The PDK used here is IHP SG13G2 with a modified .lib file: the timing, capacitance and power values were changed, while the .lef, .gds and wire RC files are unchanged. All results below are for the modified .lib, and differ from what the original PDK gives.

<file path="src/rtl/cr16_alu_mc_pkg.sv">
// Shared opcodes, flag bit positions and FSM encoding for the CR16 multi-cycle ALU.
// Latency: n/a (declarations only).
// Backpressure: n/a.
package cr16_alu_mc_pkg;

  // Opcode encodings
  localparam logic [3:0] OP_ADD  = 4'd0;
  localparam logic [3:0] OP_SUB  = 4'd1;
  localparam logic [3:0] OP_CMP  = 4'd2;
  localparam logic [3:0] OP_AND  = 4'd3;
  localparam logic [3:0] OP_OR   = 4'd4;
  localparam logic [3:0] OP_XOR  = 4'd5;
  localparam logic [3:0] OP_MOV  = 4'd6;
  localparam logic [3:0] OP_LSH  = 4'd7;
  localparam logic [3:0] OP_ASHU = 4'd8;
  localparam logic [3:0] OP_MUL  = 4'd9;

  // Bit positions inside the {C,L,F,Z,N} flag word
  localparam int FLAG_C = 4;
  localparam int FLAG_L = 3;
  localparam int FLAG_F = 2;
  localparam int FLAG_Z = 1;
  localparam int FLAG_N = 0;

  typedef enum logic [1:0] {
    ST_IDLE = 2'd0,
    ST_MUL  = 2'd1,
    ST_DONE = 2'd2
  } state_e;

  // Only the arithmetic/compare ops update the flags register.
  function automatic logic op_writes_flags(input logic [3:0] op);
    return (op == OP_ADD) || (op == OP_SUB) || (op == OP_CMP);
  endfunction

endpackage

</file>
<file path="src/rtl/cr16_mul_iter.sv">
// Iterative unsigned shift-add multiplier, low P_WIDTH bits of the product.
// Latency: P_WIDTH cycles after start_i; done_o flags the edge that retires the last partial product.
// Backpressure: none; start_i must only be pulsed while idle (the parent guarantees this).
module cr16_mul_iter #(
  parameter int P_WIDTH = 16
) (
  input  logic               clk_i,
  input  logic               rst_ni,
  input  logic               start_i,
  input  logic [P_WIDTH-1:0] a_i,
  input  logic [P_WIDTH-1:0] b_i,
  output logic [P_WIDTH-1:0] product_o,
  output logic               done_o
);

  localparam int CW = (P_WIDTH > 1) ? $clog2(P_WIDTH) : 1;
  localparam logic [CW-1:0] LAST = CW'(P_WIDTH - 1);

  logic [P_WIDTH-1:0] mcand_q, mcand_d;
  logic [P_WIDTH-1:0] mplier_q, mplier_d;
  logic [P_WIDTH-1:0] acc_q, acc_d;
  logic [CW-1:0]      cnt_q, cnt_d;
  logic               run_q, run_d;
  logic [P_WIDTH-1:0] acc_next;

  // Accumulator after adding this cycle's partial product; this is the
  // final product on the cycle done_o is high.
  always_comb begin
    acc_next  = acc_q + (mplier_q[0] ? mcand_q : '0);
    done_o    = run_q && (cnt_q == LAST);
    product_o = acc_next;
  end

  // Next-state: load operands on start, otherwise retire one multiplier bit per cycle
  always_comb begin
    mcand_d  = mcand_q;
    mplier_d = mplier_q;
    acc_d    = acc_q;
    cnt_d    = cnt_q;
    run_d    = run_q;
    if (start_i) begin
      mcand_d  = a_i;
      mplier_d = b_i;
      acc_d    = '0;
      cnt_d    = '0;
      run_d    = 1'b1;
    end else if (run_q) begin
      acc_d    = acc_next;
      mcand_d  = mcand_q << 1;
      mplier_d = mplier_q >> 1;
      cnt_d    = cnt_q + 1'b1;
      if (done_o) begin
        run_d = 1'b0;
      end
    end
  end

  // Iteration state registers
  always_ff @(posedge clk_i or negedge rst_ni) begin
    if (!rst_ni) begin
      mcand_q  <= '0;
      mplier_q <= '0;
      acc_q    <= '0;
      cnt_q    <= '0;
      run_q    <= 1'b0;
    end else begin
      mcand_q  <= mcand_d;
      mplier_q <= mplier_d;
      acc_q    <= acc_d;
      cnt_q    <= cnt_d;
      run_q    <= run_d;
    end
  end

endmodule

</file>
<file path="src/rtl/cr16_alu_mc.sv">
// CR16 execute-stage ALU: single-cycle ops plus iterative MUL, with merged flag output for the flags register.
// Latency: 1 cycle for non-MUL ops, P_WIDTH+1 cycles for MUL; all outputs registered.
// Backpressure: I_START is ignored while O_BUSY=1; a new start is accepted in the DONE cycle.
module cr16_alu_mc
  import cr16_alu_mc_pkg::*;
#(
  parameter int P_WIDTH      = 16,
  parameter int P_FLAG_WIDTH = 5
) (
  input  logic                    I_CLK,
  input  logic                    I_NRESET,
  input  logic                    I_START,
  input  logic [3:0]              I_OPCODE,
  input  logic [P_WIDTH-1:0]      I_A,
  input  logic [P_WIDTH-1:0]      I_B,
  input  logic [P_FLAG_WIDTH-1:0] I_FLAGS,
  output logic [P_WIDTH-1:0]      O_RESULT,
  output logic [P_FLAG_WIDTH-1:0] O_FLAGS,
  output logic                    O_FLAGS_WE,
  output logic                    O_BUSY,
  output logic                    O_DONE
);

  localparam int MSB = P_WIDTH - 1;

  state_e state_q, state_d;

  logic [P_WIDTH-1:0]      result_q, result_d;
  logic [P_FLAG_WIDTH-1:0] flags_q, flags_d;
  logic [P_FLAG_WIDTH-1:0] hold_q, hold_d;
  logic                    we_q, we_d;

  logic                    accept;
  logic                    mul_start;
  logic                    mul_done;
  logic [P_WIDTH-1:0]      mul_product;

  logic [P_WIDTH:0]        add_w;
  logic [P_WIDTH:0]        sub_w;
  logic                    add_ovf;
  logic                    sub_ovf;
  logic [4:0]              sh_mag;
  logic                    sh_neg;
  logic                    sh_big;
  logic [P_WIDTH-1:0]      sh_res;
  logic [P_WIDTH-1:0]      alu_res;
  logic [P_FLAG_WIDTH-1:0] alu_flags;

  assign accept    = I_START && (state_q != ST_MUL);
  assign mul_start = accept && (I_OPCODE == OP_MUL);

  cr16_mul_iter #(.P_WIDTH(P_WIDTH)) u_mul (
    .clk_i     (I_CLK),
    .rst_ni    (I_NRESET),
    .start_i   (mul_start),
    .a_i       (I_A),
    .b_i       (I_B),
    .product_o (mul_product),
    .done_o    (mul_done)
  );

  // FSM state register
  always_ff @(posedge I_CLK or negedge I_NRESET) begin
    if (!I_NRESET) begin
      state_q <= ST_IDLE;
    end else begin
      state_q <= state_d;
    end
  end

  // FSM next-state: IDLE and DONE both accept a new operation
  always_comb begin
    state_d = state_q;
    case (state_q)
      ST_IDLE, ST_DONE: begin
        if (accept) begin
          state_d = (I_OPCODE == OP_MUL) ? ST_MUL : ST_DONE;
        end else begin
          state_d = ST_IDLE;
        end
      end
      ST_MUL: begin
        if (mul_done) begin
          state_d = ST_DONE;
        end
      end
      default: state_d = ST_IDLE;
    endcase
  end

  // FSM outputs decoded from the state register only
  always_comb begin
    O_BUSY = (state_q == ST_MUL);
    O_DONE = (state_q == ST_DONE);
  end

  // Arithmetic helpers; operands are zero-extended so the top bit is carry/borrow
  always_comb begin
    add_w   = {1'b0, I_A} + {1'b0, I_B};
    sub_w   = {1'b0, I_A} - {1'b0, I_B};
    add_ovf = (I_A[MSB] == I_B[MSB]) && (add_w[MSB] != I_A[MSB]);
    sub_ovf = (I_A[MSB] != I_B[MSB]) && (sub_w[MSB] != I_A[MSB]);
  end

  // Shifter: B[4:0] is a signed count, negative means shift right
  always_comb begin
    sh_neg = I_B[4];
    sh_mag = sh_neg ? (5'd0 - I_B[4:0]) : I_B[4:0];
    sh_big = (int'(sh_mag) >= P_WIDTH);
    if (!sh_neg) begin
      sh_res = sh_big ? '0 : (I_A << sh_mag);
    end else if (I_OPCODE == OP_ASHU) begin
      sh_res = sh_big ? {P_WIDTH{I_A[MSB]}} : $unsigned($signed(I_A) >>> sh_mag);
    end else begin
      sh_res = sh_big ? '0 : (I_A >> sh_mag);
    end
  end

  // Single-cycle result and flag merge; untouched flag bits pass through from I_FLAGS
  always_comb begin
    alu_res   = '0;
    alu_flags = I_FLAGS;
    case (I_OPCODE)
      OP_ADD: begin
        alu_res           = add_w[MSB:0];
        alu_flags[FLAG_C] = add_w[P_WIDTH];
        alu_flags[FLAG_F] = add_ovf;
      end
      OP_SUB: begin
        alu_res           = sub_w[MSB:0];
        alu_flags[FLAG_C] = sub_w[P_WIDTH];
        alu_flags[FLAG_F] = sub_ovf;
      end
      OP_CMP: begin
        alu_res           = I_A;
        alu_flags[FLAG_L] = (I_A < I_B);
        alu_flags[FLAG_N] = ($signed(I_A) < $signed(I_B));
        alu_flags[FLAG_Z] = (I_A == I_B);
      end
      OP_AND:           alu_res = I_A & I_B;
      OP_OR:            alu_res = I_A | I_B;
      OP_XOR:           alu_res = I_A ^ I_B;
      OP_MOV:           alu_res = I_B;
      OP_LSH, OP_ASHU:  alu_res = sh_res;
      default:          alu_res = '0;
    endcase
  end

  // Output next-state: results change only on completion; MUL keeps its sampled flags aside
  always_comb begin
    result_d = result_q;
    flags_d  = flags_q;
    hold_d   = hold_q;
    we_d     = 1'b0;
    if (state_q == ST_MUL) begin
      if (mul_done) begin
        result_d = mul_product;
        flags_d  = hold_q;
      end
    end else if (I_START) begin
      if (I_OPCODE == OP_MUL) begin
        hold_d = I_FLAGS;
      end else begin
        result_d = alu_res;
        flags_d  = alu_flags;
        we_d     = op_writes_flags(I_OPCODE);
      end
    end
  end

  // Output registers
  always_ff @(posedge I_CLK or negedge I_NRESET) begin
    if (!I_NRESET) begin
      result_q <= '0;
      flags_q  <= '0;
      hold_q   <= '0;
      we_q     <= 1'b0;
    end else begin
      result_q <= result_d;
      flags_q  <= flags_d;
      hold_q   <= hold_d;
      we_q     <= we_d;
    end
  end

  assign O_RESULT   = result_q;
  assign O_FLAGS    = flags_q;
  assign O_FLAGS_WE = we_q;

endmodule

</file>
<file path="config.mk">
export PLATFORM = ihp-sg13g2
export DESIGN_NAME = cr16_alu_mc
export DESIGN_NICKNAME = d
export VERILOG_FILES = /design/src/rtl/cr16_alu_mc_pkg.sv /design/src/rtl/cr16_mul_iter.sv /design/src/rtl/cr16_alu_mc.sv
export SDC_FILE = /design/constraint.sdc
export NUM_CORES = 1
export LEC_CHECK = 0
export ABC_CLOCK_PERIOD_IN_PS = 3400
export BUFFER_PORTS_ARGS = -buffer_cell sg13g2_buf_2
export CAP_MARGIN = 15
export CORE_MARGIN = 20
export CORE_UTILIZATION = 60
export CTS_BUF_LIST = sg13g2_buf_4 sg13g2_buf_8
export DETAILED_ROUTE_END_ITERATION = 16
export GPL_TIMING_DRIVEN = 0
export LIB_FILES = /design/modified/sg13g2_stdcell_typ_1p20V_25C.lib
export PLACE_DENSITY_LB_ADDON = 0.1
export SYNTH_ARGS = -nofsm -noshare
export SYNTH_HDL_FRONTEND = slang
export SYNTH_SLANG_ARGS = --single-unit
export TNS_END_PERCENT = 30
</file>
<file path="constraint.sdc">
create_clock -name I_CLK -period 3.4 [get_ports I_CLK]
set_clock_uncertainty 0.15 [all_clocks]
set_input_delay 0.68 -clock I_CLK [delete_from_list [all_inputs] [get_ports I_CLK]]
set_output_delay 0.68 -clock I_CLK [all_outputs]
set_load 0.01 [all_outputs]
</file>
<file path="ihp-sg13g2_excerpts/config.mk">
# Excerpt of ihp-sg13g2/config.mk
# The design's config.mk overrides what is set with ?=.
export DONT_USE_CELLS += \
sg13g2_lgcp_1 \
sg13g2_sighold \
sg13g2_slgcp_1 \
sg13g2_dfrbp_2
export IO_PLACER_V ?= Metal2
export IO_PLACER_H ?= Metal3
export MIN_ROUTING_LAYER    ?= Metal2
export MAX_ROUTING_LAYER    ?= Metal5
</file>
<file path="ihp-sg13g2_excerpts/tech.lef">
# Excerpt of ihp-sg13g2/lef/sg13g2_tech.lef
LAYER Metal2
  TYPE ROUTING ;
  DIRECTION VERTICAL ;
  PITCH 0.48 ;
  WIDTH 0.20 ;
END Metal2
LAYER Metal3
  TYPE ROUTING ;
  DIRECTION HORIZONTAL ;
  PITCH 0.42 ;
  WIDTH 0.20 ;
END Metal3
LAYER Metal4
  TYPE ROUTING ;
  DIRECTION VERTICAL ;
  PITCH 0.48 ;
  WIDTH 0.20 ;
END Metal4
LAYER Metal5
  TYPE ROUTING ;
  DIRECTION HORIZONTAL ;
  PITCH 0.42 ;
  WIDTH 0.20 ;
END Metal5
# Excerpt of ihp-sg13g2/lef/sg13g2_stdcell.lef
SITE CoreSite
  CLASS CORE ;
  SIZE 0.48 BY 3.78 ;
END CoreSite
</file>
<file path="ihp-sg13g2_excerpts/setRC.tcl">
# Excerpt of ihp-sg13g2/setRC.tcl
# kohm/um and pF/um, for estimates until the routed wires are extracted.
set_layer_rc -layer Metal2 -resistance 2.53519E-03 -capacitance 1.69121E-04
set_layer_rc -layer Metal3 -resistance 1.54329E-03 -capacitance 1.82832E-04
set_layer_rc -layer Metal4 -resistance 6.31424E-04 -capacitance 1.66454E-04
set_layer_rc -layer Metal5 -resistance 6.84051E-04 -capacitance 8.57431E-05
set_wire_rc -signal -resistance 2.07259E-03 -capacitance 1.73072E-04
set_wire_rc -clock -resistance 2.48603E-03 -capacitance 1.44812E-04
</file>
<file path="ihp-sg13g2_excerpts/modified/cells.lib">
/* Modified .lib (not the original IHP SG13G2 values) */
/* Excerpt of the modified library that the flow read. Cells: for some kinds of gate, the type with
   the most total area after synthesis of run 1. It also covers part of the worst setup path after
   synthesis of run 1. Some of that path's arcs have their delay table, with only the index points
   near the path's slews and loads. Where several tables fit an arc's edges, the slowest sets its
   delay; tables that set no delay on this path are left out. Further tables are examples, with
   their first few index points only. Other cells, attributes and tables are omitted. */
/* /design/modified/sg13g2_stdcell_typ_1p20V_25C.lib (modified) */
library (sg13g2_stdcell_typ_1p20V_25C) {
  delay_model : table_lookup;
  capacitive_load_unit (1,pf);
  leakage_power_unit : "1pW";
  time_unit : "1ns";
  voltage_unit : "1V";
  nom_voltage : 1.2;
  power_lut_template (POWER_7x7ds1) {
    variable_1 : input_transition_time;
    variable_2 : total_output_net_capacitance;
  }
  lu_table_template (TIMING_DELAY_7x7ds1) {
    variable_1 : input_net_transition;
    variable_2 : total_output_net_capacitance;
  }
  power_lut_template (passive_POWER_7x1ds1) {
    variable_1 : input_transition_time;
  }
  cell (sg13g2_a21o_1) {
    area : 12.7008;
    pin (X) {
      direction : "output";
      function : "((A1*A2)+B1)";
      max_capacitance : 0.3;
      timing () {
        related_pin : "A2";
        timing_sense : positive_unate;
        timing_type : combinational;
        when : "!B1";
        cell_fall (TIMING_DELAY_7x7ds1) {
          index_1 ("0.0186, 0.0966, 0.174");
          index_2 ("0.001, 0.0234, 0.039");
          values ( \
            "0.10357, 0.169984, 0.207249", \
            "0.135758, 0.20285, 0.240052", \
            "0.15816, 0.226669, 0.264176" \
          );
        }
      }
    }
    pin (A1) {
      direction : "input";
      capacitance : 0.00298934;
      rise_capacitance : 0.00298098;
      fall_capacitance : 0.00299771;
    }
    pin (A2) {
      direction : "input";
      capacitance : 0.00308807;
      rise_capacitance : 0.00313653;
      fall_capacitance : 0.00303961;
    }
    pin (B1) {
      direction : "input";
      capacitance : 0.00289479;
      rise_capacitance : 0.00296556;
      fall_capacitance : 0.00282404;
    }
  }
  cell (sg13g2_a21oi_1) {
    area : 9.072;
    cell_leakage_power : 139.662;
    pin (Y) {
      direction : "output";
      function : "!((A1*A2)+B1)";
      max_capacitance : 0.3;
    }
    pin (A1) {
      direction : "input";
      capacitance : 0.00331531;
      rise_capacitance : 0.00328451;
      fall_capacitance : 0.00334611;
    }
    pin (A2) {
      direction : "input";
      capacitance : 0.00335444;
      rise_capacitance : 0.0034054;
      fall_capacitance : 0.00330348;
    }
    pin (B1) {
      direction : "input";
      capacitance : 0.00316612;
      rise_capacitance : 0.00324368;
      fall_capacitance : 0.00308857;
    }
  }
  cell (sg13g2_a221oi_1) {
    area : 14.5152;
    pin (Y) {
      direction : "output";
      function : "!((A1*A2)+(B1*B2)+C1)";
      max_capacitance : 0.3;
      timing () {
        related_pin : "B2";
        timing_sense : negative_unate;
        timing_type : combinational;
        when : "(A1 * !A2 * B1 * !C1)";
        cell_rise (TIMING_DELAY_7x7ds1) {
          index_1 ("0.0186, 0.0966");
          index_2 ("0.001, 0.0234");
          values ( \
            "0.110556, 0.316107", \
            "0.140355, 0.347718" \
          );
        }
      }
    }
    pin (A1) {
      direction : "input";
      capacitance : 0.00326321;
      rise_capacitance : 0.00323537;
      fall_capacitance : 0.00329104;
    }
    pin (A2) {
      direction : "input";
      capacitance : 0.00330272;
      rise_capacitance : 0.00335584;
      fall_capacitance : 0.00324961;
    }
    pin (B1) {
      direction : "input";
      capacitance : 0.00321698;
      rise_capacitance : 0.00320783;
      fall_capacitance : 0.00322614;
    }
    pin (B2) {
      direction : "input";
      capacitance : 0.00332265;
      rise_capacitance : 0.00339378;
      fall_capacitance : 0.00325153;
    }
    pin (C1) {
      direction : "input";
      capacitance : 0.00314149;
      rise_capacitance : 0.00322671;
      fall_capacitance : 0.00305627;
    }
  }
  cell (sg13g2_and2_1) {
    area : 9.072;
    cell_leakage_power : 180.269;
    pin (X) {
      direction : "output";
      function : "(A*B)";
      max_capacitance : 0.3;
      timing () {
        related_pin : "A";
        timing_sense : positive_unate;
        timing_type : combinational;
        cell_rise (TIMING_DELAY_7x7ds1) {
          index_1 ("0.0186, 0.0966");
          index_2 ("0.001, 0.0234, 0.039");
          values ( \
            "0.053038, 0.108066, 0.143028", \
            "0.0787898, 0.134596, 0.169498" \
          );
        }
      }
    }
    pin (A) {
      direction : "input";
      capacitance : 0.00231373;
      rise_capacitance : 0.00231538;
      fall_capacitance : 0.00231207;
    }
    pin (B) {
      direction : "input";
      capacitance : 0.00230787;
      rise_capacitance : 0.00235644;
      fall_capacitance : 0.00225929;
    }
  }
  cell (sg13g2_buf_1) {
    area : 7.2576;
    cell_leakage_power : 109.214;
    pin (X) {
      direction : "output";
      function : "A";
      max_capacitance : 0.3;
    }
    pin (A) {
      direction : "input";
      capacitance : 0.00235393;
      rise_capacitance : 0.00238444;
      fall_capacitance : 0.00232341;
    }
  }
  cell (sg13g2_buf_2) {
    area : 9.072;
    pin (X) {
      direction : "output";
      function : "A";
      max_capacitance : 0.6;
      timing () {
        related_pin : "A";
        timing_sense : positive_unate;
        timing_type : combinational;
        cell_rise (TIMING_DELAY_7x7ds1) {
          index_1 ("0.0966, 0.174, 0.3294");
          index_2 ("0.001, 0.0468");
          values ( \
            "0.0738716, 0.130131", \
            "0.0930091, 0.150439", \
            "0.120706, 0.181476" \
          );
        }
      }
    }
    pin (A) {
      direction : "input";
      capacitance : 0.00272403;
      rise_capacitance : 0.00276952;
      fall_capacitance : 0.00267854;
    }
  }
  cell (sg13g2_dfrbpq_1) {
    area : 48.9888;
    cell_leakage_power : 765.774;
    pin (Q) {
      direction : "output";
      function : "IQ";
      max_capacitance : 0.3;
      timing () {
        related_pin : "CLK";
        timing_sense : non_unate;
        timing_type : rising_edge;
        cell_rise (TIMING_DELAY_7x7ds1) {
          index_1 ("0.0186, 0.0966");
          index_2 ("0.001, 0.0234, 0.039");
          values ( \
            "0.10004, 0.141796, 0.169518", \
            "0.124085, 0.166209, 0.194006" \
          );
        }
      }
    }
    pin (CLK) {
      direction : "input";
      capacitance : 0.00299125;
      rise_capacitance : 0.0032069;
      fall_capacitance : 0.00273967;
      internal_power () {
        rise_power (passive_POWER_7x1ds1) {
          index_1 ("0.0186, 0.0966");
          values ( \
            "0.00872697, 0.0084218" \
          );
        }
      }
    }
    pin (D) {
      direction : "input";
      capacitance : 0.00153319;
      rise_capacitance : 0.00152229;
      fall_capacitance : 0.0015441;
    }
    pin (RESET_B) {
      direction : "input";
      capacitance : 0.00549359;
      rise_capacitance : 0.00550432;
      fall_capacitance : 0.00548465;
    }
    ff (IQ,IQN) {
      clear : "RESET_B'";
      clocked_on : "CLK";
      next_state : "D";
    }
  }
  cell (sg13g2_inv_1) {
    area : 5.4432;
    cell_leakage_power : 102.695;
    pin (Y) {
      direction : "output";
      function : "!(A)";
      max_capacitance : 0.3;
      timing () {
        related_pin : "A";
        timing_sense : negative_unate;
        timing_type : combinational;
        cell_rise (TIMING_DELAY_7x7ds1) {
          index_1 ("0.0186, 0.0966, 0.174");
          index_2 ("0.001, 0.0234, 0.039");
          values ( \
            "0.0201534, 0.083199, 0.125574", \
            "0.0390367, 0.124831, 0.168895", \
            "0.0484701, 0.157809, 0.207012" \
          );
        }
      }
    }
    pin (A) {
      direction : "input";
      capacitance : 0.00289612;
      rise_capacitance : 0.00294839;
      fall_capacitance : 0.00284387;
    }
  }
  cell (sg13g2_mux2_1) {
    area : 18.144;
    cell_leakage_power : 401.533;
    pin (X) {
      direction : "output";
      function : "(!S*A0)+(S*A1)";
      max_capacitance : 0.3;
      timing () {
        related_pin : "A0";
        timing_sense : positive_unate;
        timing_type : combinational;
        cell_rise (TIMING_DELAY_7x7ds1) {
          index_1 ("0.0186, 0.0966");
          index_2 ("0.001, 0.0234, 0.039");
          values ( \
            "0.0536561, 0.101618, 0.131766", \
            "0.0777754, 0.125964, 0.156177" \
          );
        }
      }
      internal_power () {
        related_pin : "S";
        rise_power (POWER_7x7ds1) {
          index_1 ("0.0186, 0.0966");
          index_2 ("0.001, 0.0234, 0.039");
          values ( \
            "0.008986, 0.0093628, 0.00939002", \
            "0.00889558, 0.00925326, 0.00931108" \
          );
        }
      }
    }
    pin (A0) {
      direction : "input";
      capacitance : 0.00266933;
      rise_capacitance : 0.00271009;
      fall_capacitance : 0.00262856;
    }
    pin (A1) {
      direction : "input";
      capacitance : 0.00276923;
      rise_capacitance : 0.00280982;
      fall_capacitance : 0.00272863;
    }
    pin (S) {
      direction : "input";
      capacitance : 0.0048483;
      rise_capacitance : 0.00489273;
      fall_capacitance : 0.00480387;
    }
  }
  cell (sg13g2_nand2_1) {
    area : 7.2576;
    cell_leakage_power : 88.5577;
    pin (Y) {
      direction : "output";
      function : "!(A*B)";
      max_capacitance : 0.3;
    }
    pin (A) {
      direction : "input";
      capacitance : 0.00294365;
      rise_capacitance : 0.00298619;
      fall_capacitance : 0.0029011;
    }
    pin (B) {
      direction : "input";
      capacitance : 0.00303768;
      rise_capacitance : 0.00315795;
      fall_capacitance : 0.0029174;
    }
  }
  cell (sg13g2_nand3b_1) {
    area : 12.7008;
    pin (Y) {
      direction : "output";
      function : "!(!A_N*B*C)";
      max_capacitance : 0.3;
      timing () {
        related_pin : "B";
        timing_sense : negative_unate;
        timing_type : combinational;
        cell_fall (TIMING_DELAY_7x7ds1) {
          index_1 ("0.0186, 0.0966, 0.174");
          index_2 ("0.001, 0.0234");
          values ( \
            "0.0472345, 0.161633", \
            "0.0680634, 0.189789", \
            "0.0823334, 0.215914" \
          );
        }
      }
    }
    pin (A_N) {
      direction : "input";
      capacitance : 0.00226701;
      rise_capacitance : 0.00229757;
      fall_capacitance : 0.00223644;
    }
    pin (B) {
      direction : "input";
      capacitance : 0.00303255;
      rise_capacitance : 0.00314037;
      fall_capacitance : 0.00292473;
    }
    pin (C) {
      direction : "input";
      capacitance : 0.00304964;
      rise_capacitance : 0.00317337;
      fall_capacitance : 0.0029259;
    }
  }
  cell (sg13g2_nor2_1) {
    area : 7.2576;
    cell_leakage_power : 133.507;
    pin (Y) {
      direction : "output";
      function : "!(A+B)";
      max_capacitance : 0.3;
    }
    pin (A) {
      direction : "input";
      capacitance : 0.00270621;
      rise_capacitance : 0.00268084;
      fall_capacitance : 0.00273157;
    }
    pin (B) {
      direction : "input";
      capacitance : 0.00259796;
      rise_capacitance : 0.00266357;
      fall_capacitance : 0.00253235;
    }
  }
  cell (sg13g2_nor2_2) {
    area : 10.8864;
    pin (Y) {
      direction : "output";
      function : "!(A+B)";
      max_capacitance : 0.3;
      timing () {
        related_pin : "B";
        timing_sense : negative_unate;
        timing_type : combinational;
        cell_fall (TIMING_DELAY_7x7ds1) {
          index_1 ("0.174, 0.3294, 0.6408");
          index_2 ("0.001, 0.0234");
          values ( \
            "0.0412945, 0.0959344", \
            "0.0514913, 0.127801", \
            "0.064404, 0.172167" \
          );
        }
      }
    }
    pin (A) {
      direction : "input";
      capacitance : 0.00516495;
      rise_capacitance : 0.00512426;
      fall_capacitance : 0.00520565;
    }
    pin (B) {
      direction : "input";
      capacitance : 0.00498784;
      rise_capacitance : 0.0051185;
      fall_capacitance : 0.00485718;
    }
  }
  cell (sg13g2_nor3_1) {
    area : 9.072;
    pin (Y) {
      direction : "output";
      function : "!(A+B+C)";
      max_capacitance : 0.3;
      timing () {
        related_pin : "A";
        timing_sense : negative_unate;
        timing_type : combinational;
        cell_fall (TIMING_DELAY_7x7ds1) {
          index_1 ("0.174, 0.3294");
          index_2 ("0.001, 0.0234, 0.039");
          values ( \
            "0.0658594, 0.137517, 0.17285", \
            "0.0874165, 0.184188, 0.228795" \
          );
        }
      }
    }
    pin (A) {
      direction : "input";
      capacitance : 0.00267977;
      rise_capacitance : 0.00264342;
      fall_capacitance : 0.00271612;
    }
    pin (B) {
      direction : "input";
      capacitance : 0.00268981;
      rise_capacitance : 0.00268126;
      fall_capacitance : 0.00269837;
    }
    pin (C) {
      direction : "input";
      capacitance : 0.0025799;
      rise_capacitance : 0.0026488;
      fall_capacitance : 0.00251099;
    }
  }
  cell (sg13g2_o21ai_1) {
    area : 9.072;
    cell_leakage_power : 148.169;
    pin (Y) {
      direction : "output";
      function : "!((A1+A2)*B1)";
      max_capacitance : 0.3;
      timing () {
        related_pin : "A1";
        timing_sense : negative_unate;
        timing_type : combinational;
        cell_fall (TIMING_DELAY_7x7ds1) {
          index_1 ("0.0966, 0.174, 0.3294");
          index_2 ("0.001, 0.0234");
          values ( \
            "0.0556413, 0.134182", \
            "0.0683134, 0.156786", \
            "0.0847172, 0.193457" \
          );
        }
      }
      internal_power () {
        related_pin : "B1";
        rise_power (POWER_7x7ds1) {
          index_1 ("0.0186, 0.0966, 0.174");
          index_2 ("0.001, 0.0234, 0.039");
          values ( \
            "0.00155353, 0.00202463, 0.00201764", \
            "0.00141284, 0.00180812, 0.00184387", \
            "0.00154886, 0.00167542, 0.0018005" \
          );
        }
      }
    }
    pin (A1) {
      direction : "input";
      capacitance : 0.00306811;
      rise_capacitance : 0.0031524;
      fall_capacitance : 0.00298382;
    }
    pin (A2) {
      direction : "input";
      capacitance : 0.00303995;
      rise_capacitance : 0.00321006;
      fall_capacitance : 0.00286983;
    }
    pin (B1) {
      direction : "input";
      capacitance : 0.00292076;
      rise_capacitance : 0.00300265;
      fall_capacitance : 0.00283887;
    }
  }
  cell (sg13g2_or2_1) {
    area : 9.072;
    cell_leakage_power : 122.938;
    pin (X) {
      direction : "output";
      function : "(A+B)";
      max_capacitance : 0.3;
      timing () {
        related_pin : "A";
        timing_sense : positive_unate;
        timing_type : combinational;
        cell_rise (TIMING_DELAY_7x7ds1) {
          index_1 ("0.0186, 0.0966, 0.174");
          index_2 ("0.001, 0.0234, 0.039");
          values ( \
            "0.038893, 0.0844153, 0.114384", \
            "0.064536, 0.110419, 0.140425", \
            "0.0810729, 0.127556, 0.157533" \
          );
        }
      }
    }
    pin (A) {
      direction : "input";
      capacitance : 0.00239469;
      rise_capacitance : 0.00238552;
      fall_capacitance : 0.00240384;
    }
    pin (B) {
      direction : "input";
      capacitance : 0.00222821;
      rise_capacitance : 0.00227849;
      fall_capacitance : 0.00217791;
    }
  }
  cell (sg13g2_xnor2_1) {
    area : 14.5152;
    cell_leakage_power : 231.773;
    pin (Y) {
      direction : "output";
      function : "!(A^B)";
      max_capacitance : 0.3;
      timing () {
        related_pin : "A";
        timing_sense : non_unate;
        timing_type : combinational;
        cell_rise (TIMING_DELAY_7x7ds1) {
          index_1 ("0.0186, 0.0966, 0.174");
          index_2 ("0.001, 0.0234");
          values ( \
            "0.0489565, 0.167773", \
            "0.073744, 0.196725", \
            "0.0891425, 0.22173" \
          );
        }
      }
    }
    pin (A) {
      direction : "input";
      capacitance : 0.00680237;
      rise_capacitance : 0.00684253;
      fall_capacitance : 0.00676221;
    }
    pin (B) {
      direction : "input";
      capacitance : 0.00615686;
      rise_capacitance : 0.00618263;
      fall_capacitance : 0.00613108;
    }
  }
}
</file>
# results with the modified .lib
[Cells and area after synthesis of run 1, for the excerpt's cell types]
Cells by type
  dfrbpq_1: count 82, total area 4017.1 sq um
  o21ai_1: count 151, total area 1369.9 sq um
  mux2_1: count 61, total area 1106.8 sq um
  nor2_1: count 149, total area 1081.4 sq um
  a21oi_1: count 113, total area 1025.1 sq um
  nand2_1: count 129, total area 936.2 sq um
  buf_1: count 128, total area 929.0 sq um
  a221oi_1: count 45, total area 653.2 sq um
  xnor2_1: count 45, total area 653.2 sq um
  nor3_1: count 53, total area 480.8 sq um
  a21o_1: count 25, total area 317.5 sq um
  inv_1: count 55, total area 299.4 sq um
  and2_1: count 32, total area 290.3 sq um
  or2_1: count 11, total area 99.8 sq um
  nand3b_1: count 4, total area 50.8 sq um
  buf_2: count 3, total area 27.2 sq um
  nor2_2: count 1, total area 10.9 sq um
  types not in the excerpt (16): count 239, total area 2865.1 sq um
  total: count 1326, total area 16213.7 sq um

[Worst setup path after synthesis of run 1, arc by arc]
OpenSTA, ideal clock, no wires.
Start of the path
  path kind: input to register
  arrival at the input port: 0.6800 ns
Arcs
  buf_8: timing arc A -> X, transitions fall -> fall, slew at the input 0.0000 ns, output load 0.0211 pF, cell delay 0.0484 ns
  a21o_1: timing arc A2 -> X, transitions fall -> fall, slew at the input 0.0181 ns, output load 0.0063 pF, cell delay 0.1190 ns
  a221oi_1: timing arc B1 -> Y, transitions fall -> rise, slew at the input 0.0380 ns, output load 0.0083 pF, cell delay 0.1731 ns
  nor2_2: timing arc B -> Y, transitions rise -> fall, slew at the input 0.1791 ns, output load 0.0095 pF, cell delay 0.0627 ns
  a221oi_1: timing arc B2 -> Y, transitions fall -> rise, slew at the input 0.0437 ns, output load 0.0140 pF, cell delay 0.2396 ns
  nor3_1: timing arc A -> Y, transitions rise -> fall, slew at the input 0.2488 ns, output load 0.0103 pF, cell delay 0.1110 ns
  nor4_2: timing arc B -> Y, transitions fall -> rise, slew at the input 0.0763 ns, output load 0.0058 pF, cell delay 0.1311 ns
  o21ai_1: timing arc A1 -> Y, transitions rise -> fall, slew at the input 0.0979 ns, output load 0.0037 pF, cell delay 0.0653 ns
  buf_4: timing arc A -> X, transitions fall -> fall, slew at the input 0.0377 ns, output load 0.0143 pF, cell delay 0.0639 ns
  a221oi_1: timing arc A2 -> Y, transitions fall -> rise, slew at the input 0.0211 ns, output load 0.0028 pF, cell delay 0.1394 ns
  buf_2: timing arc A -> X, transitions rise -> rise, slew at the input 0.1105 ns, output load 0.0169 pF, cell delay 0.0970 ns
  nand3b_1: timing arc B -> Y, transitions rise -> fall, slew at the input 0.0388 ns, output load 0.0066 pF, cell delay 0.0817 ns
  a221oi_1: timing arc A2 -> Y, transitions fall -> rise, slew at the input 0.0702 ns, output load 0.0026 pF, cell delay 0.1578 ns
  nor4_1: timing arc A -> Y, transitions rise -> fall, slew at the input 0.1066 ns, output load 0.0032 pF, cell delay 0.0627 ns
  a221oi_1: timing arc A2 -> Y, transitions fall -> rise, slew at the input 0.0404 ns, output load 0.0015 pF, cell delay 0.1357 ns
At the end point
  arrival: 2.3683 ns
  data required time: 3.1605 ns
  slack: 0.7922 ns

# results with the modified .lib
==> results.toml, run 1 <==
[die]
dieArea_um2 = 41800
core_um2 = 26100
initial_utilization = 0.622
ios = 68
tap_cells = 0
core.rowCount = 42
die_x_um = 204
die_h_um = 204

[synth]
yosys.area.top_type = "dfrbpq_1"
synth-simple-area-share = 0.280
synth_top_area_frac = 0.248
syn_area_um2 = 16200
synth_compound_area_frac = 0.236
yosysWarningCount = 1
synthMuxAreaShare = 0.0871
synth_flop_cell = "dfrbpq_1"
syn-instance-count = 1326
synth_area_leaders = "dfrbpq_1 25%, o21ai_1 8.4%, mux2_1 6.8%"
synth_cell_types = 33
synth_xor_area_frac = 0.0662
synth_comb_area_leader = "simple AND/OR/NAND/NOR gates"
yosys_register_bits = 82
syn_nets = 1370
ys_seq_area_frac = 0.248
synth_area_per_cell_um2 = 12.2

[critical_path]
start_kind = "primary input"
critical-path-max-stage-delay_ps = 330
worstPathCellList = "buf_2 > buf_1 > xor2_1 > nand3_1 > nor3_1 > a221oi_1 > o21ai_1 > nand3_1 > a221oi_1 > a221oi_1 > buf_2 > nand3b_1 > a221oi_1 > nor4_1 > a221oi_1"
path_common_cell = "a221oi_1"
crit_type = "in -> reg"
cp.arrival_ps = 3060
endpoint_kind = "flop"
required_ps = 3330
crit_fanout = 8
slowest_stage = "xor2_1"
crit_family = "compound AO/OA/AOI/OAI gates"
critPathBufInv = 3

[power]
p_per_area_nw_per_um2 = 221
leakage_nw = 745
power_mw = 3.95
ir_drop_mv = 5.20

[place]
post_dp_cell_area_um2 = 17400
place_ws_ps = 182
io_buffers = 40
place_congestion = 0.536
dpl.hpwl_mm = 38.2

[cells_and_area]
final_area_um2 = 17900
final_layout_size_suffix_gt1_frac = 0.0444
fill_cells = 1396
areaGrowthSynthToFinish_pct = 10.2
finalNetCount = 1541
final_cell_mix = "240 x buf_1, 151 x o21ai_1, 149 x nor2_1"
diodes = 0
final_common_cell = "buf_1"

[clock_network]
clockBufferDepth = 2
clk_latency_ps = 180
cts_root_buf = "buf_8"
cts_resized = 0
numCtsBuffers = 17
clk_pin_slew_ps = 20
ctsHoldBuffers = 0
h-tree-depth = 4
cts_setup_buffers = 0
cts_tree = "done"
numClockSinks = 82

[route]
via_count = 10734
wl_mm = 46.0
first_pass_iters = 5
vias_per_cell = 7.11
post-route-drc-count = 0
postRouteAntennaNets = 0
routedWlPerCell_um = 30.5
drt_iter0_markers = 947

[grt]
overflow = 0
antenna_found_initial = 0
grt_start_max_net_pins = 17
grt_pass1_wl_mm = 69.3
grt_pass1_vias = 10144
grt_usage = 0.144

[min_path]
hold_path_class = "reg -> reg"

[sta]
setup_tns_ps = 0
rsz0062_at_grt = "false"
whs_ps = 36.1
period_share = 0.920
slew_headroom = 0.852
fin_ws_ps = 274
finalSetupViolCount = 0
slew_violations = 0
hold_viol_final = 0
tightest_slew_ps = 371
period_needed_ps = 3130
max_freq_mhz = 320
drv_fanout = 1

[job]
cap_violations = 0

[run_status]
violations = "fanout limit"
status = "finished with violations"
==> metal layers <==
metal   wire length, um  up-vias  global-route usage
Metal2            19800     4934               0.341
Metal5              194        -            0.000997
Metal3            20800      696               0.232
Metal4             5210       19              0.0147
Metal1                -     5085                   -
==> layout make-up <==
cell class	instances	area (um2)	share of cell area
Clock buffer	17	401	0.0224
Multi-Input combinational cell	1054	10900	0.608
Clock inverter	14	76.2	0.00426
Sequential cell	82	4020	0.225
Inverter	55	299	0.0168
Timing Repair Buffer	152	1180	0.0658
Buffer	135	1030	0.0578
==> path summary, 6_finish.rpt <==
| kind | depth (start not counted) | slack [ps] | from | to |
|---|---|---|---|---|
| setup reg to reg | 14 | 980 | u_mul.acc_q[5]$_DFFE_PN0P_ | O_RESULT[15]$_DFFE_PN0P_ |
| hold / removal | 2 | 40 | O_RESULT[1]$_DFFE_PN0P_ | O_RESULT[1]$_DFFE_PN0P_ |
| min in group asynchronous | 3 | 710 | I_NRESET | state_q[1]$_DFFE_PN0P_ |
| hold reg to reg | 2 | 40 | O_RESULT[1]$_DFFE_PN0P_ | O_RESULT[1]$_DFFE_PN0P_ |
| setup / recovery | 15 | 270 | I_A[5] | O_RESULT[15]$_DFFE_PN0P_ |
| max in group asynchronous | 4 | 2090 | I_NRESET | u_mul.mcand_q[10]$_DFFE_PN0P_ |
==> sequential cells by signal, indices dropped and copies added, names as in the netlist <==
| signal | cells |
|---|---|
| O_RESULT | 16 |
| u_mul.acc_q | 16 |
| u_mul.mcand_q | 16 |
| u_mul.mplier_q | 16 |
| O_FLAGS | 5 |
| hold_q | 5 |
| u_mul.cnt_q | 4 |
| state_q | 2 |
| O_FLAGS_WE | 1 |
| u_mul.run_q | 1 |
==> power by group <==
group          total (mW)  internal (mW)  switching, mW
Combinational        1.88          0.614           1.26
Sequential           1.52           1.40          0.119
Clock               0.558          0.285          0.273
Total                3.95           2.30           1.66
==> through the flow <==
stage,utilization,instances
3_3_place_gp,0.636,1366
3_5_place_dp,0.667,1478
6_report,0.686,1509
4_1_cts,0.686,1509
5_1_grt,0.686,1509
2_1_floorplan,-,1326
==> cell usage after synthesis, types with 33 or more instances <==
library cell	n
o21ai_1	151
nor2_1	149
nand2_1	129
buf_1	128
a21oi_1	113
dfrbpq_1	82
mux2_1	61
inv_1	55
nor3_1	53
a221oi_1	45
nand3_1	45
xnor2_1	45
a22oi_1	43
nand2b_1	33
==> worst reg2reg max path, stage by stage (launching register included) <==
cell and delay (ps):
dfrbpq_1 110, buf_2 60, buf_1 140, a21oi_1 110, or4_1 140, a221oi_1 340, nand4_1 220, nand4_1 90
nand4_1 170, a221oi_1 190, or4_1 90, a21o_1 120, a21oi_1 80, xnor2_1 150, a221oi_1 150
==> cell families after synthesis <==
kind of cell	after synthesis
AND/OR/NAND/NOR	534
AO/OA/AOI/OAI	377
multiplexers	69
flip-flops	82
buffers and inverters	190
XOR/XNOR	74
No activity file was read; power rests on OpenSTA's default activity.
==> run 2: changes to the inputs <==
--- a/config.mk
+++ b/config.mk
@@ -8,7 +8,6 @@
 export ABC_CLOCK_PERIOD_IN_PS = 3400
 export BUFFER_PORTS_ARGS = -buffer_cell sg13g2_buf_2
 export CAP_MARGIN = 15
-export CORE_MARGIN = 20
 export CORE_UTILIZATION = 60
 export CTS_BUF_LIST = sg13g2_buf_4 sg13g2_buf_8
 export DETAILED_ROUTE_END_ITERATION = 16
# results with the modified .lib
==> results.toml, run 2 (synthesis results as in run 1) <==
[run_status]
status = "finished with violations"
violations = "fanout limit"

[die]
core_um2 = 26600
die_h_um = 199
dieArea_um2 = 39800
die_x_um = 199
initial_utilization = 0.609
tap_cells = 0
core.rowCount = 43
ios = 68

[route]
post-route-drc-count = 0
first_pass_iters = 5
via_count = 10834
metal3_length_mm = 20.4
wl_mm = 46.4
drt_iter0_markers = 1133
postRouteAntennaNets = 0
wl_metal4_mm = 5.01
route.layer.metal2.wl_mm = 20.7
vias_per_cell = 7.18
routedWlPerCell_um = 30.7

[cells_and_area]
final_layout_size_suffix_gt1_frac = 0.0444
finalNetCount = 1541
final_common_cell = "buf_1"
fill_cells = 1511
final_cell_mix = "240 x buf_1, 151 x o21ai_1, 149 x nor2_1"
finalNonFillerCells = 1509
diodes = 0
multi_input_area_um2 = 10900
seq_area_um2 = 4020
areaGrowthSynthToFinish_pct = 10.2
final_area_um2 = 17900

[power]
p_per_area_nw_per_um2 = 222
leakage_nw = 774
p_int_mw = 2.30
switchingPower_mw = 1.66
power_mw = 3.96
swShare = 0.420
pwr-share-clk = 0.143
pwr-share-seq = 0.382
ir_drop_mv = 5.84
power_frac_comb = 0.475

[clock_network]
clk_pin_slew_ps = 20
cts_resized = 0
cts_setup_buffers = 0
clk_latency_ps = 180
cts_root_buf = "buf_8"
numCtsBuffers = 17
h-tree-depth = 4
ctsHoldBuffers = 0
clockBufferDepth = 2
cts_tree = "done"
numClockSinks = 82

[sta]
fin_ws_ps = 156
tightest_slew_ps = 397
max_freq_mhz = 308
rsz0062_at_grt = "false"
period_share = 0.954
hold_viol_final = 0
setup_tns_ps = 0
drv_fanout = 1
slew_headroom = 0.842
slew_violations = 0
finalSetupViolCount = 0
period_needed_ps = 3240

[critical_path]
path_common_cell = "a221oi_1"
reg2reg_to = "O_RESULT[15]$_DFFE_PN0P_"
cp.depth = 15
required_ps = 3330
crit_type = "in -> reg"
endpoint_kind = "flop"
r2r_cells = 14
crit_family = "compound AO/OA/AOI/OAI gates"
crit_start = "I_A[5]"
r2r-start = "u_mul.acc_q[5]$_DFFE_PN0P_"
critPathBufInv = 3
cp.arrival_ps = 3180
slowest_stage = "xor2_1"
critical-path-max-stage-delay_ps = 340
worstPathCellList = "buf_2 > buf_1 > xor2_1 > and2_1 > and3_1 > a221oi_1 > o21ai_1 > nand3_1 > a221oi_1 > o21ai_1 > buf_1 > nand3b_1 > a221oi_1 > nor4_1 > a221oi_1"
start_kind = "primary input"
r2r_slack_ps = 900
crit_fanout = 8
setup.worst_path.end = "O_RESULT[15]$_DFFE_PN0P_"

[place]
io_buffers = 40
dpl.hpwl_mm = 38.3
post_dp_cell_area_um2 = 17400
place_congestion = 0.537
dp_cells = 1478
place_ws_ps = 62.9

[grt]
grt_usage = 0.154
antenna_found_initial = 0
grt_start_max_net_pins = 17
overflow = 0
grt_pass1_wl_mm = 69.7
grt_pass1_vias = 10164

[min_path]
hold_path_class = "reg -> reg"

[job]
cap_violations = 0
[run 2: cell counts in the layout (fill, tap and decap cells not counted)]
No cell type changed its count.
[run 2: cell type report]
cell class | count | area share
Sequential cell | 82 | 0.225
Multi-Input combinational cell | 1054 | 0.608
Clock inverter | 14 | 0.00426
Buffer | 135 | 0.0578
Timing Repair Buffer | 152 | 0.0658
Clock buffer | 17 | 0.0224
Inverter | 55 | 0.0168
[run 2: through the flow]
| stage | hold WS (ps) | util |
|---|---|---|
| after floorplan | 29.3 | - |
| after global placement | 29.3 | 0.623 |
| after detailed placement | 32.4 | 0.654 |
| after CTS | 36.5 | 0.672 |
| after global routing | 47.2 | 0.672 |
| final | 35.5 | 0.672 |
[run 2: layer usage]
layer,vias to the layer above,part of all wire,global-route usage
Metal5,-,0.0044,0
Metal4,28,0.11,0.0136
Metal3,678,0.44,0.242
Metal2,5043,0.45,0.376
Metal1,5085,-,-
[run 2: how the worst min path moves through the flow]
stage	cells past startpoint	start	slack, ps	endpoint
2_1_floorplan	2	u_mul.mplier_q[15]$_DFFE_PN0P_	30	u_mul.mplier_q[15]$_DFFE_PN0P_
3_3_place_gp	2	O_RESULT[1]$_DFFE_PN0P_	30	O_RESULT[1]$_DFFE_PN0P_
3_5_place_dp	2	O_RESULT[1]$_DFFE_PN0P_	30	O_RESULT[1]$_DFFE_PN0P_
4_1_cts	2	O_RESULT[1]$_DFFE_PN0P_	40	O_RESULT[1]$_DFFE_PN0P_
5_1_grt	2	O_RESULT[1]$_DFFE_PN0P_	50	O_RESULT[1]$_DFFE_PN0P_
6_report	2	O_RESULT[2]$_DFFE_PN0P_	40	O_RESULT[2]$_DFFE_PN0P_
[run 2: power groups by stage]
stage | sequential (mW) | combinational [mW] | clock (mW)
after CTS | 1.51 | 1.84 | 0.572
after global routing | 1.54 | 2.07 | 0.609
after floorplan | 1.50 | 1.26 | 0
after detailed placement | 1.52 | 1.83 | 0
after global placement | 1.51 | 1.71 | 0
final | 1.51 | 1.88 | 0.567
[run 2: tightest hold or removal path: stages, from the launching register on]
cell and delay, ps:
dfrbpq_1 110, nand2_1 30, o21ai_1 30
